==> src/rtl/tick_slot_arbiter_pkg.sv <==
// Shared definitions for the tick-slot arbiter: FSM encoding and default sizes.
package tick_slot_arbiter_pkg;
  localparam int DEF_NREQ = 4;
  localparam int DEF_LW   = 8;

  typedef enum logic {
    IDLE = 1'b0,
    BUSY = 1'b1
  } state_t;
endpackage

==> src/rtl/tick_slot_arbiter_rr_pick.sv <==
// Combinational round-robin search: first set bit of req_mask at or after start, wrapping.
module rr_pick #(
  parameter int NREQ = 4
) (
  input  logic [NREQ-1:0]         req_mask,
  input  logic [$clog2(NREQ)-1:0] start,
  output logic                    found,
  output logic [$clog2(NREQ)-1:0] index
);
  localparam int IW = $clog2(NREQ);

  logic [IW-1:0] cand;

  // Walk from farthest to nearest so the nearest hit is written last; NREQ is a
  // power of two, so the IW-bit add wraps naturally.
  always_comb begin
    found = 1'b0;
    index = '0;
    cand  = '0;
    for (int i = NREQ - 1; i >= 0; i--) begin
      cand = start + IW'(i);
      if (req_mask[cand]) begin
        found = 1'b1;
        index = cand;
      end
    end
  end
endmodule

==> src/rtl/tick_slot_arbiter.sv <==
// Round-robin arbiter granting the resource in slots measured in time-base ticks.
module tick_slot_arbiter
  import tick_slot_arbiter_pkg::*;
#(
  parameter int NREQ = DEF_NREQ,
  parameter int LW   = DEF_LW
) (
  input  logic                    clock,
  input  logic                    reset,
  input  logic                    tick,
  input  logic                    enable,
  input  logic [NREQ-1:0]         req,
  input  logic [LW-1:0]           slot_len,
  output logic [NREQ-1:0]         grant,
  output logic [$clog2(NREQ)-1:0] grant_id,
  output logic                    busy,
  output logic                    slot_start,
  output logic [LW-1:0]           remaining
);
  localparam int IW = $clog2(NREQ);

  state_t          state, state_n;
  logic [NREQ-1:0] grant_n;
  logic [IW-1:0]   grant_id_n;
  logic            busy_n, slot_start_n;
  logic [LW-1:0]   remaining_n, load_len;
  logic [IW-1:0]   last_owner, last_owner_n;
  logic            found, decide;
  logic [IW-1:0]   pick;

  // The owner sits last in the search order starting after last_owner, so it
  // only wins again when nobody else is requesting.
  rr_pick #(.NREQ(NREQ)) u_pick (
    .req_mask (req),
    .start    (last_owner + IW'(1)),
    .found    (found),
    .index    (pick)
  );

  assign load_len = (slot_len == '0) ? LW'(1) : slot_len;

  always_comb begin
    state_n      = state;
    grant_n      = grant;
    grant_id_n   = grant_id;
    busy_n       = busy;
    slot_start_n = 1'b0;
    remaining_n  = remaining;
    last_owner_n = last_owner;
    decide       = 1'b0;

    case (state)
      IDLE: decide = 1'b1;
      BUSY: begin
        // Release and expiry in the same cycle collapse into one slot end.
        decide = !req[grant_id] || (tick && remaining == LW'(1));
        if (!decide && tick) remaining_n = remaining - LW'(1);
      end
      default: decide = 1'b1;
    endcase

    if (decide) begin
      if (enable && found) begin
        state_n       = BUSY;
        grant_n       = '0;
        grant_n[pick] = 1'b1;
        grant_id_n    = pick;
        busy_n        = 1'b1;
        slot_start_n  = 1'b1;
        remaining_n   = load_len;
        last_owner_n  = pick;
      end else begin
        state_n     = IDLE;
        grant_n     = '0;
        grant_id_n  = '0;
        busy_n      = 1'b0;
        remaining_n = '0;
      end
    end
  end

  always_ff @(posedge clock or posedge reset) begin
    if (reset) begin
      state      <= IDLE;
      grant      <= '0;
      grant_id   <= '0;
      busy       <= 1'b0;
      slot_start <= 1'b0;
      remaining  <= '0;
      last_owner <= IW'(NREQ - 1);
    end else begin
      state      <= state_n;
      grant      <= grant_n;
      grant_id   <= grant_id_n;
      busy       <= busy_n;
      slot_start <= slot_start_n;
      remaining  <= remaining_n;
      last_owner <= last_owner_n;
    end
  end
endmodule

==> config.mk <==
export PLATFORM = asap7
export DESIGN_NAME = tick_slot_arbiter
export DESIGN_NICKNAME = d
export VERILOG_FILES = /design/src/rtl/tick_slot_arbiter_pkg.sv /design/src/rtl/tick_slot_arbiter_rr_pick.sv /design/src/rtl/tick_slot_arbiter.sv
export SDC_FILE = /design/constraint.sdc
export NUM_CORES = 1
export LEC_CHECK = 0
export BUFFER_PORTS_ARGS = -buffer_cell BUFx2_ASAP7_75t_R
export CAP_MARGIN = 0
export CORE_UTILIZATION = 45
export CORNER = TC
export DETAILED_ROUTE_END_ITERATION = 6
export PLACE_DENSITY_LB_ADDON = 0.15
export REMOVE_ABC_BUFFERS = 1
export SLEW_MARGIN = 5
export SYNTH_ARGS = -nofsm -noshare
export SYNTH_HDL_FRONTEND = slang
export SYNTH_SLANG_ARGS = --single-unit
==> constraint.sdc <==
# times in ps, capacitances in fF
create_clock -name clock -period 300 [get_ports clock]
set_input_delay 15 -clock clock [delete_from_list [all_inputs] [get_ports clock]]
set_output_delay 15 -clock clock [all_outputs]
set_load 5 [all_outputs]
Yosys cells after proc, flatten, opt, wreduce, memory -nomap -nowiden
Cells that the tools add are included.

Output and inout port bits: 16. Input port bits: 16. Flip-flop bits (word level): 18.

Multiplexer cells: 30. Reductions and logical operators: 12. Eq/ne operators: 1. Order comparisons: 7. Bitwise gates (word level): 1. Add/subtract/negate cells: 5.

Operators with widths (count): 8-bit two-way mux (5); 2-bit by 3-bit < comparator with 1-bit output (second input constant) (6); 1-bit two-way mux (12); 1-bit binary-select mux with 2-bit select (5); 2-bit two-way mux (5); 8-bit by 1-bit equality test with 1-bit output (second input constant) (1); 8-bit logical NOT (1); 8-bit by 1-bit subtractor with 8-bit output (second input constant) (1); 2-bit by 1-bit adder with 2-bit output (second input constant) (2); 2-bit adder (second input constant) (2); 1-bit logical AND (4); 4-bit two-way mux (1); 2-bit AND reduction (2); 2-bit nonzero test (2); 1-bit demux with 2-bit select (1); 2-bit by 1-bit greater-or-equal comparator with 1-bit output (second input constant) (1); 1-bit logical NOT (2); 1-bit one-hot mux with 2 select lines (1); 1-bit logical OR (1); 1-bit inverter (1).

Depth between registers and ports, before layout
Gate-level depths: netlist of the first run.

Depth in word-level cells: 13. Gate-level depth with buffers: 6.

Cells and area by module
From an unflattened synthesis of the first run, not the netlist that was laid out.

Cells, all modules: 121. Area, all modules: 16.315 um^2.

By module, submodules not included: tick_slot_arbiter (instances 1, area each 15.032 um^2, cells each 107); rr_pick (instances 1, area each 1.283 um^2, cells each 14).

Least setup slack after synthesis of the first run
OpenSTA, ideal clock, no wires.

Path type: reg2reg. Start point: register grant_id[1]. End point: register grant[3]. Stages on the path, launching flop included: 7. Data arrival time: 243.0 ps. Buffers on the path: 1. Required time: 271.6 ps. Slack: 28.6 ps. Path through: DFFASRHQNx1 -> INVx1 -> AO21x1 -> AO22x2 -> BUFx2 -> AO21x1 -> OAI22x1.

Cells in the longest elaborated chain, start to end: 5.

Ends and longest elaborated chain: start, declared (RTL line tick_slot_arbiter.sv:15) `output logic [$clog2(NREQ)-1:0] grant_id,`; start signal, assigned (RTL line tick_slot_arbiter.sv:94) `grant_id <= grant_id_n;`; 1-bit binary-select mux with 2-bit select (RTL line tick_slot_arbiter.sv:56) `decide = !req[grant_id] || (tick && remaining == LW'(1));`; 1-bit two-way mux (implied by the code) (RTL line tick_slot_arbiter.sv:56); 1-bit logical NOT (RTL line tick_slot_arbiter.sv:56); 1-bit logical OR (RTL line tick_slot_arbiter.sv:56); 1-bit one-hot mux with 2 select lines (RTL line tick_slot_arbiter.sv:52) `case (state)`; end signal, assigned (RTL line tick_slot_arbiter.sv:93) `grant <= grant_n;`; end, declared (RTL line tick_slot_arbiter.sv:14) `output logic [NREQ-1:0] grant,`.

No other way between the ends. The select of a mux whose other input is x is not followed. A chain may end at the register's enable or synchronous reset.

Final worst setup path of the first run
Start point: register remaining[3]. End point: register remaining[7].

Cells in the longest elaborated chain, start to end: 7.

Ends and longest elaborated chain: start, declared (RTL line tick_slot_arbiter.sv:18) `output logic [LW-1:0] remaining`; start signal, assigned (RTL line tick_slot_arbiter.sv:97) `remaining <= remaining_n;`; parallel branches: the longest is 7 deep, another holds 8-bit by 1-bit subtractor with 8-bit output.

Parallel ways; which one is timed is not known. The select of a mux whose other input is x is not followed.

==> metrics list, run 1 <==
* Total routed wire length on the M2 layer: 137 microns
* Ports: 32
* Hold violation count in the final report: 0
* HP Class: in2async
* Number of sinks on the clock net: 18
* Number of global-route vias before repair: 1379
- Buffers inserted during clock tree synthesis total 3.
* H-tree level count: 1
- Floorplan die height: 8.243 microns
* Starting DRT DRC Count: 43
- After detailed routing, the average wire length per cell comes to 1.654 microns.
- DIE WIDTH: 8.243 microns
- Filler Cells Inserted: 202
- Final cycle utilization of the critical path: 0.9800
- The final layout contains routed wiring with a total length of 382 microns.
* Rel. slew slack: 0.7005
- 1st-pass router iterations: 2
* Required time at the worst-slack endpoint: 332 ps
* Wire length of the first global-routing pass: 593 microns
- After detailed routing, the M4 layer carries 30 microns of wire.
- Layout cell share with drive strength beyond 1: 0.3690
- Leakage power figure: 14.48 nW
- Die area: 67.95 sq um
- Initial core utilization: 0.4755
- The detailed router placed 1457 vias in this run.
* Max Cap Viol: 0
- Row generation in the floorplan step produced 22 rows.
- Sum of negative setup slack: 0 ps
- Register clock-pin slew on the reported worst setup and hold paths: 31 ps
- Setup violations remaining at the end of the flow were counted as 0.
* YS warnings: 1
* WP buf/inv: 0
* Overall Power: 484.0 uW
- Via-per-instance ratio: 6.307
* Latest clock arrival within the worst-skew pair: 46 ps
- At the pin with the least slew margin, the transition time is 95.84 ps.
* Category of the worst setup path launch point: register
- In this run the tool buffered the top-level ports with 31 buffer cells.
- Sequential area share after synthesis: 0.3890
* Fmax: 3401 MHz
* Number of nets in the finished design: 204
- GRT overflow: 0
- Element type at the critical path end: register
- Compared with the post-synthesis result, the final layout area differs by 27.60%.
- DP Wirelength: 291.6 microns
- TritonCTS built the clock tree.
* Pwr per Cell Area: 21620 nW/um^2
* Clock Tree Buf Depth: 2
- The cell family contributing the most delay on the critical path is simple AND/OR/NAND/NOR gates.
- Min Tclk post-route: 294.0 ps
- In the routed design, unresolved DRC markers number 0.
- The mapped netlist covers 17.54 sq um.
- Unrepaired setup endpoints after global routing: no
- Once detail routing completed, the nets flagged for antenna violations numbered 0.
* Final antenna diode count: 0
- Post-synthesis average cell area: 0.1329 sq um
* Netlist cell types: 34
- Summed over all nets, wire length on M3 after detailed routing comes to 180 microns.
- The flow ran to the end, and the final reports show no timing, DRC or antenna violations.
- Path type of the worst setup path: reg2reg
- Global-route usage over all layers: 0.06939
* Maximum single-stage delay on the critical path: 74 ps
- Across the VDD grid, the largest voltage drop is 5.022 mV.
- Along the worst path, the maximum fanout reaches 15.
- Floorplan core area: 36.89 sq um
- Counting flops and latches in the post-synthesis netlist gives 18.
* Mapped Cells: 132
* Cell chosen for the clock root: BUFx2_ASAP7_75t_R
- Critical Path AT: 326 ps
* Chain of cells forming the critical path: AND5x1, AND3x2, NAND3x2, NAND2x2, AO211x2
- At the end of routability-driven placement, the weighted congestion stood at 0.4906.
- Across the routed clock network, the largest skew measured is 4.560 ps.
- Entering global routing, the biggest net connects 18 pins.
- The largest individual stage delay along the critical path comes from the cell DFFASRHQNx1_ASAP7_75t_R.
- Max-slew violation total from the final report: 0
stage by stage:
stage | util | area, sq um | setup slack [ps] | hold slack, ps | std cells
floorplan | - | 17.66 | 23.48 | 31.13 | 142
global placement | 0.5842 | 21.55 | 18.74 | 37.60 | 221
detailed placement | 0.5842 | 21.55 | 13.18 | 39.63 | 221
CTS | 0.6008 | 22.16 | 10.18 | 0.9035 | 228
global route | 0.6067 | 22.38 | 1.513 | 0.9959 | 231
finish | 0.6067 | 22.38 | 5.998 | 0.9511 | 231
layout make-up:
class	count	area [sq um]	area share
timing repair buffer	41	3.047	0.1362
inverter	24	1.064	0.04756
sequential	18	6.823	0.3049
multi-input combinational	82	8.981	0.4013
tap	44	1.283	0.05733
clock buffer	4	0.3937	0.01759
tie	18	0.7873	0.03518
sequential cells by signal, indices dropped and copies added, names as in the netlist:
name        cells
remaining       8
slot_start      1
grant           4
state           1
grant_id        2
last_owner      2
layer usage:
layer	track usage	part of all wire	vias to the layer above
M3	0.1331	0.47	89
M5	0.03737	0.086	0
M6	0	0	0
M4	0.02027	0.079	26
M7	0	0	-
M1	-	-	547
M2	0.1505	0.36	795
repair_timing:
| item | CTS | global route |
|---|---|---|
| setup buffers | 0 | 0 |
| hold endpoints to repair | 11 | 3 |
| hold buffers | 3 | 3 |
| gates resized for setup | 0 | 0 |
report_power, final:
group	total, mW	switching, mW	internal (mW)
clock	0.0444	0.0229	0.0215
combinational	0.294	0.169	0.125
sequential	0.145	0.0335	0.112
total	0.484	0.226	0.258
cell families after synthesis:
group           count (synthesis)  share of synthesized area
buf+inv                        31                    0.09643
xor+xnor                        3                    0.02743
flops                          18                     0.3890
compound gates                 38                     0.2585
other cells                     1                   0.002494
simple gates                   41                     0.2261
final timing paths:
check / startpoint / to / slack (ps) / cells past startpoint
min in group clock: slot_len[5] / remaining[5]$_DFFE_PP0P_ / 3 / 3
min: reset / remaining[6]$_DFFE_PP0P_ / 1 / 3
max reg2reg: remaining[3]$_DFFE_PP0P_ / remaining[7]$_DFFE_PP0P_ / 6 / 5
min reg2reg: grant[2]$_DFFE_PP0P_ / grant[2]$_DFFE_PP0P_ / 56 / 1
max: remaining[3]$_DFFE_PP0P_ / remaining[7]$_DFFE_PP0P_ / 6 / 5
max in group asynchronous: reset / remaining[7]$_DFFE_PP0P_ / 230 / 4
cell usage in the layout, fill, tap and decap left out, types with 4 or more instances in the layout:
master | netlist | layout
DFFASRHQNx1_ASAP7_75t_R | 18 | 18
TIEHIx1_ASAP7_75t_R | 1 | 18
NOR2x1_ASAP7_75t_R | 4 | 4
AO21x1_ASAP7_75t_R | 14 | 14
BUFx2_ASAP7_75t_R | 5 | 40
INVx1_ASAP7_75t_R | 23 | 23
OAI22x1_ASAP7_75t_R | 4 | 4
OA211x2_ASAP7_75t_R | 5 | 5
AND2x2_ASAP7_75t_R | 6 | 6
AND3x1_ASAP7_75t_R | 17 | 17
BUFx3_ASAP7_75t_R | 0 | 4
cell usage after synthesis (all sizes together):
master,count,area [sq um]
OA211,5,0.5832
NAND2,4,0.4082
AND4,2,0.2041
AO211,1,0.2333
AO22,3,0.4228
AND2,6,0.5249
TIEHI,1,0.04374
AND3,18,1.589
XNOR2,2,0.3208
AO21,15,1.327
OAI22,4,0.5832
OR2,1,0.08748
OR4,3,0.3062
BUF,7,0.6269
AOI21,3,0.3499
DFFASRHQN,18,6.823
AO221,3,0.4374
AOI221,1,0.2041
OAI21,1,0.1166
AND5,1,0.1166
XOR2,1,0.1604
AOI211,1,0.1750
OA21,1,0.1021
INV,24,1.064
NOR2,4,0.3499
OR3,1,0.08748
NAND3,1,0.2916
worst min-delay path, stage by stage:
cell	delay (ps)
BUFx2_ASAP7_75t_R	15
BUFx2_ASAP7_75t_R	17
INVx1_ASAP7_75t_R	38
Note: power is estimated with default switching activity, not from simulation.
==> inputs of run 2 (changes only) <==
--- a/config.mk
+++ b/config.mk
@@ -10,9 +10,12 @@
 export CORE_UTILIZATION = 45
 export CORNER = TC
 export DETAILED_ROUTE_END_ITERATION = 6
+export GPL_TIMING_DRIVEN = 1
 export PLACE_DENSITY_LB_ADDON = 0.15
 export REMOVE_ABC_BUFFERS = 1
 export SLEW_MARGIN = 5
 export SYNTH_ARGS = -nofsm -noshare
 export SYNTH_HDL_FRONTEND = slang
+export SYNTH_HIERARCHICAL = 1
+export SYNTH_MINIMUM_KEEP_SIZE = 0
 export SYNTH_SLANG_ARGS = --single-unit
==> metrics list, run 2 <==
* Result of the run: completed
- Total routed wire length on the M2 layer: 134 microns (-2.2%)
- The final critical-path required period is 285.5 ps (-8.462 ps).
* Clock Tree Buf Depth: 2 (unchanged)
* Vias: 1290 (-11%)
- Sum of negative setup slack: 0 ps (unchanged)
- M3 wire length: 154 microns (-14%)
* Floorplan die height: 8.021 microns (-2.7%)
* Top-area cell type share of the netlist area: 0.4182 (+0.02920)
- The area of the die was 64.34 sq um (-5.3%).
* Unrepaired setup endpoints after global routing: no
- The total of endpoints with negative setup slack in the final report came to 0 (unchanged).
- Max-slew violation total from the final report: 0 (unchanged)
- Chain of cells forming the critical path: NAND2x1, OA211x2, OR4x2, OA211x2, AO21x1
* Number of synthesized register bits: 18 (unchanged)
* Post-synthesis instance area: 16.32 sq um (-7.0%)
- Final estimated routing congestion in global placement: 0.4989 (+1.7%)
- Final cycle utilization of the critical path: 0.9518 (-0.02821)
- The synthesized area divided by synthesized cell count was 0.1348 sq um (+1.5%).
* Largest voltage drop on the vdd net: 4.834 mV (-3.7%)
- Routing usage on M3: 0.1256 (-0.007501)
- Most common cell after layout, fill and taps aside: BUFx2_ASAP7_75t_R
- Latest clock arrival within the worst-skew pair: 46 ps (about the same)
- The M4 layer usage reported by global route came to 0.02643 (+0.006161).
- The core area is 35.60 sq um (-3.5%).
* Setup Buffers After CTS: 0 (unchanged)
- The cell family contributing the most delay on the critical path is compound AO/OA/AOI/OAI gates.
- The total power divided by cell area was 21590 nW/um^2 (-0.16%).
* Aggregate routed wire length: 339 microns (-11%)
- Most instantiated library cell after synthesis: INVx1_ASAP7_75t_R
- GR Util M2: 0.1547 (+0.004203)
* Critical Path AT: 329 ps (+2 ps)
- Ports: 32 (unchanged)
* Number of sinks on the clock net: 18 (unchanged)
- Number of buffers added to fix hold violations after cts: 5 (+2)
* Final antenna diode count: 0 (unchanged)
- Via-per-instance ratio: 5.785 (-8.3%)
- Port bufs: 31 (unchanged)
- Rel. slew slack: 0.4864 (-0.2141)
* Leakage power figure: 14.15 nW (-2.3%)
* Row count: 22 (unchanged)
- 1st-pass router iterations: 2 (unchanged)
- The number of global-route vias before repair is 1274 (-7.6%).
- Netlist cell types: 28 (-18%)
- Wire length of the first global-routing pass: 570 microns (-3.9%)
- H-tree level count: 1 (unchanged)
* Gates resized, CTS repair: 0 (unchanged)
- Maximum fanout along the worst path: 16 (+1)
- Placed Area: 20.51 sq um (-4.8%)
- Register clock-pin slew on the reported worst setup and hold paths: 32 ps (about the same)
* Number of nets in the finished design: 197 (-3.4%)
- Grt peak-use layer: M2
- Routed wire length on M4: 31 microns (+3.3%)
- Largest register by flop count: remaining
* Top flop regs: remaining: 8 flops, grant: 4 flops
- On the critical path, the stage with the largest delay is an instance of DFFASRHQNx1_ASAP7_75t_R.
- The wire length per cell after detailed routing came to 1.520 microns (-8.1%).
- Asr flop ratio synth: 1.000 (unchanged)
- TritonCTS built the clock tree.
- The clock buffer count from CTS came to 3 (unchanged).
- Pin count of the biggest net entering global routing: 19 (+1)
- The worst setup path is of the reg2reg kind.
- Cell area after layout: 21.17 sq um (-5.4%)
- Initial core utilization: 0.4582 (-0.01727)
* Leading cell types in the layout, fill and taps excluded: BUFx2_ASAP7_75t_R, INVx1_ASAP7_75t_R, DFFASRHQNx1_ASAP7_75t_R, TIEHIx1_ASAP7_75t_R, AND3x1_ASAP7_75t_R
- The first-iteration detailed-routing DRC count was 20 (-53%).
- Sorting the synthesized cells by how often they occur yields INVx1_ASAP7_75t_R, DFFASRHQNx1_ASAP7_75t_R, AND3x1_ASAP7_75t_R.
* HP Class: in2reg
- Sequential area share after synthesis: 0.4182 (+0.02920)
- Among all flip-flop cells after synthesis, the most frequent one is DFFASRHQNx1_ASAP7_75t_R.
- Remaining design rule violation count: 0 (unchanged)
- Hold violation count in the final report: 0 (unchanged)
* Maximum single-stage delay on the critical path: 79 ps (+6 ps)
* Fmax: 3502 MHz (+3.0%)
* YS warnings: 33 (+32)
* Layout cell share with drive strength beyond 1: 0.4581 (+0.08912)
- WP buf/inv: 0 (unchanged)
* GRT overflow: 0 (unchanged)
* DP Wirelength: 259.4 microns (-11%)
- The cell count after synthesis was 121 (-8.3%).
* Max Cap Viol: 0 (unchanged)
- Clock tree skew after final layout: 4.235 ps (-0.3251 ps)
* Cell chosen for the clock root: BUFx2_ASAP7_75t_R
* Global-route usage over all layers: 0.06873 (-0.0006527)
- Number of flip-flops under the largest register name: 8 (unchanged)
* Slew at the pin with the worst max-slew slack: 164.3 ps (+68.50 ps)
- The floorplan die width was 8.021 microns (-2.7%).
- Compared with the post-synthesis result, the final layout area differs by 29.76%.
* Filler Cells Inserted: 206 (+2.0%)
* Category of the worst setup path launch point: register
- Element type at the critical path end: register
* Biggest area contributors in the synthesized netlist: DFFASRHQNx1_ASAP7_75t_R, AND3x1_ASAP7_75t_R, INVx1_ASAP7_75t_R
* Overall Power: 457.1 uW (-5.6%)
* Required time at the worst-slack endpoint: 343 ps (+11 ps)
- Most common cell on crit path: OA211x2_ASAP7_75t_R
- Final antenna-violating net count: 0 (unchanged)
* Cell type contributing the most total cell area after synthesis: DFFASRHQNx1_ASAP7_75t_R
## run 2: stage by stage
stage | hold WS [ps] | setup slack [ps] | cells | utilization
detailed placement | 53.47 | 19.06 | 214 | 0.5762
floorplan | 31.13 | 22.90 | 135 | -
finish | 1.432 | 14.46 | 223 | 0.5946
global placement | 53.23 | 21.48 | 214 | 0.5762
CTS | 0.6659 | 16.18 | 222 | 0.5925
global route | 0.9610 | 4.560 | 223 | 0.5946
## run 2: where the power goes
group          total [mW]  internal, mW  switching, mW
registers           0.131         0.107         0.0244
clock network      0.0321        0.0105         0.0216
logic               0.294         0.132          0.162
## run 2: final cells by class
class | count | area [sq um] | area share
repair buffers | 41 | 3.047 | 0.1439
inverters | 26 | 1.196 | 0.05647
flip-flops and latches | 18 | 6.823 | 0.3223
tie cells | 18 | 0.7873 | 0.03719
multi-input cells | 73 | 7.815 | 0.3691
well taps | 44 | 1.283 | 0.06061
clock buffers | 3 | 0.2187 | 0.01033
## run 2: path summary, 6_finish.rpt
path | from | end | slack (ps) | depth (start not counted)
worst max-delay path | grant_id[0]$_DFFE_PP0P_ | remaining[0]$_DFFE_PP0P_ | 14 | 5
min in group asynchronous | reset | remaining[1]$_DFFE_PP0P_ | 4 | 2
worst min-delay path | slot_len[4] | remaining[4]$_DFFE_PP0P_ | 1 | 3
max in group asynchronous | reset | last_owner[1]$_DFFE_PP1P_ | 224 | 2
worst min register to register | last_owner[1]$_DFFE_PP1P_ | last_owner[1]$_DFFE_PP1P_ | 60 | 1
worst max register to register | grant_id[0]$_DFFE_PP0P_ | remaining[0]$_DFFE_PP0P_ | 14 | 5
## run 2: per-layer routing
layer / vias to the layer above / part of all wire
M7: - / 0
M6: 0 / 0
M5: 0 / 0.056
M4: 21 / 0.091
M3: 70 / 0.45
M2: 696 / 0.40
M1: 503 / -
## run 2: cell families (layout without fill, tap and decap cells)
| kind of cell | Yosys count | count (layout) | synth area share |
|---|---|---|---|
| compound gates | 30 | 30 | 0.1939 |
| xor+xnor | 6 | 6 | 0.05898 |
| buf+inv | 29 | 70 | 0.1001 |
| flops | 18 | 18 | 0.4182 |
| other cells | 1 | 18 | 0.002681 |
| simple gates | 37 | 37 | 0.2261 |
## run 2: worst min-delay path: cells and delay by family
kind	cells	cell delay, ps
compound gates	1	20
simple gates	1	15
buf+inv	1	16
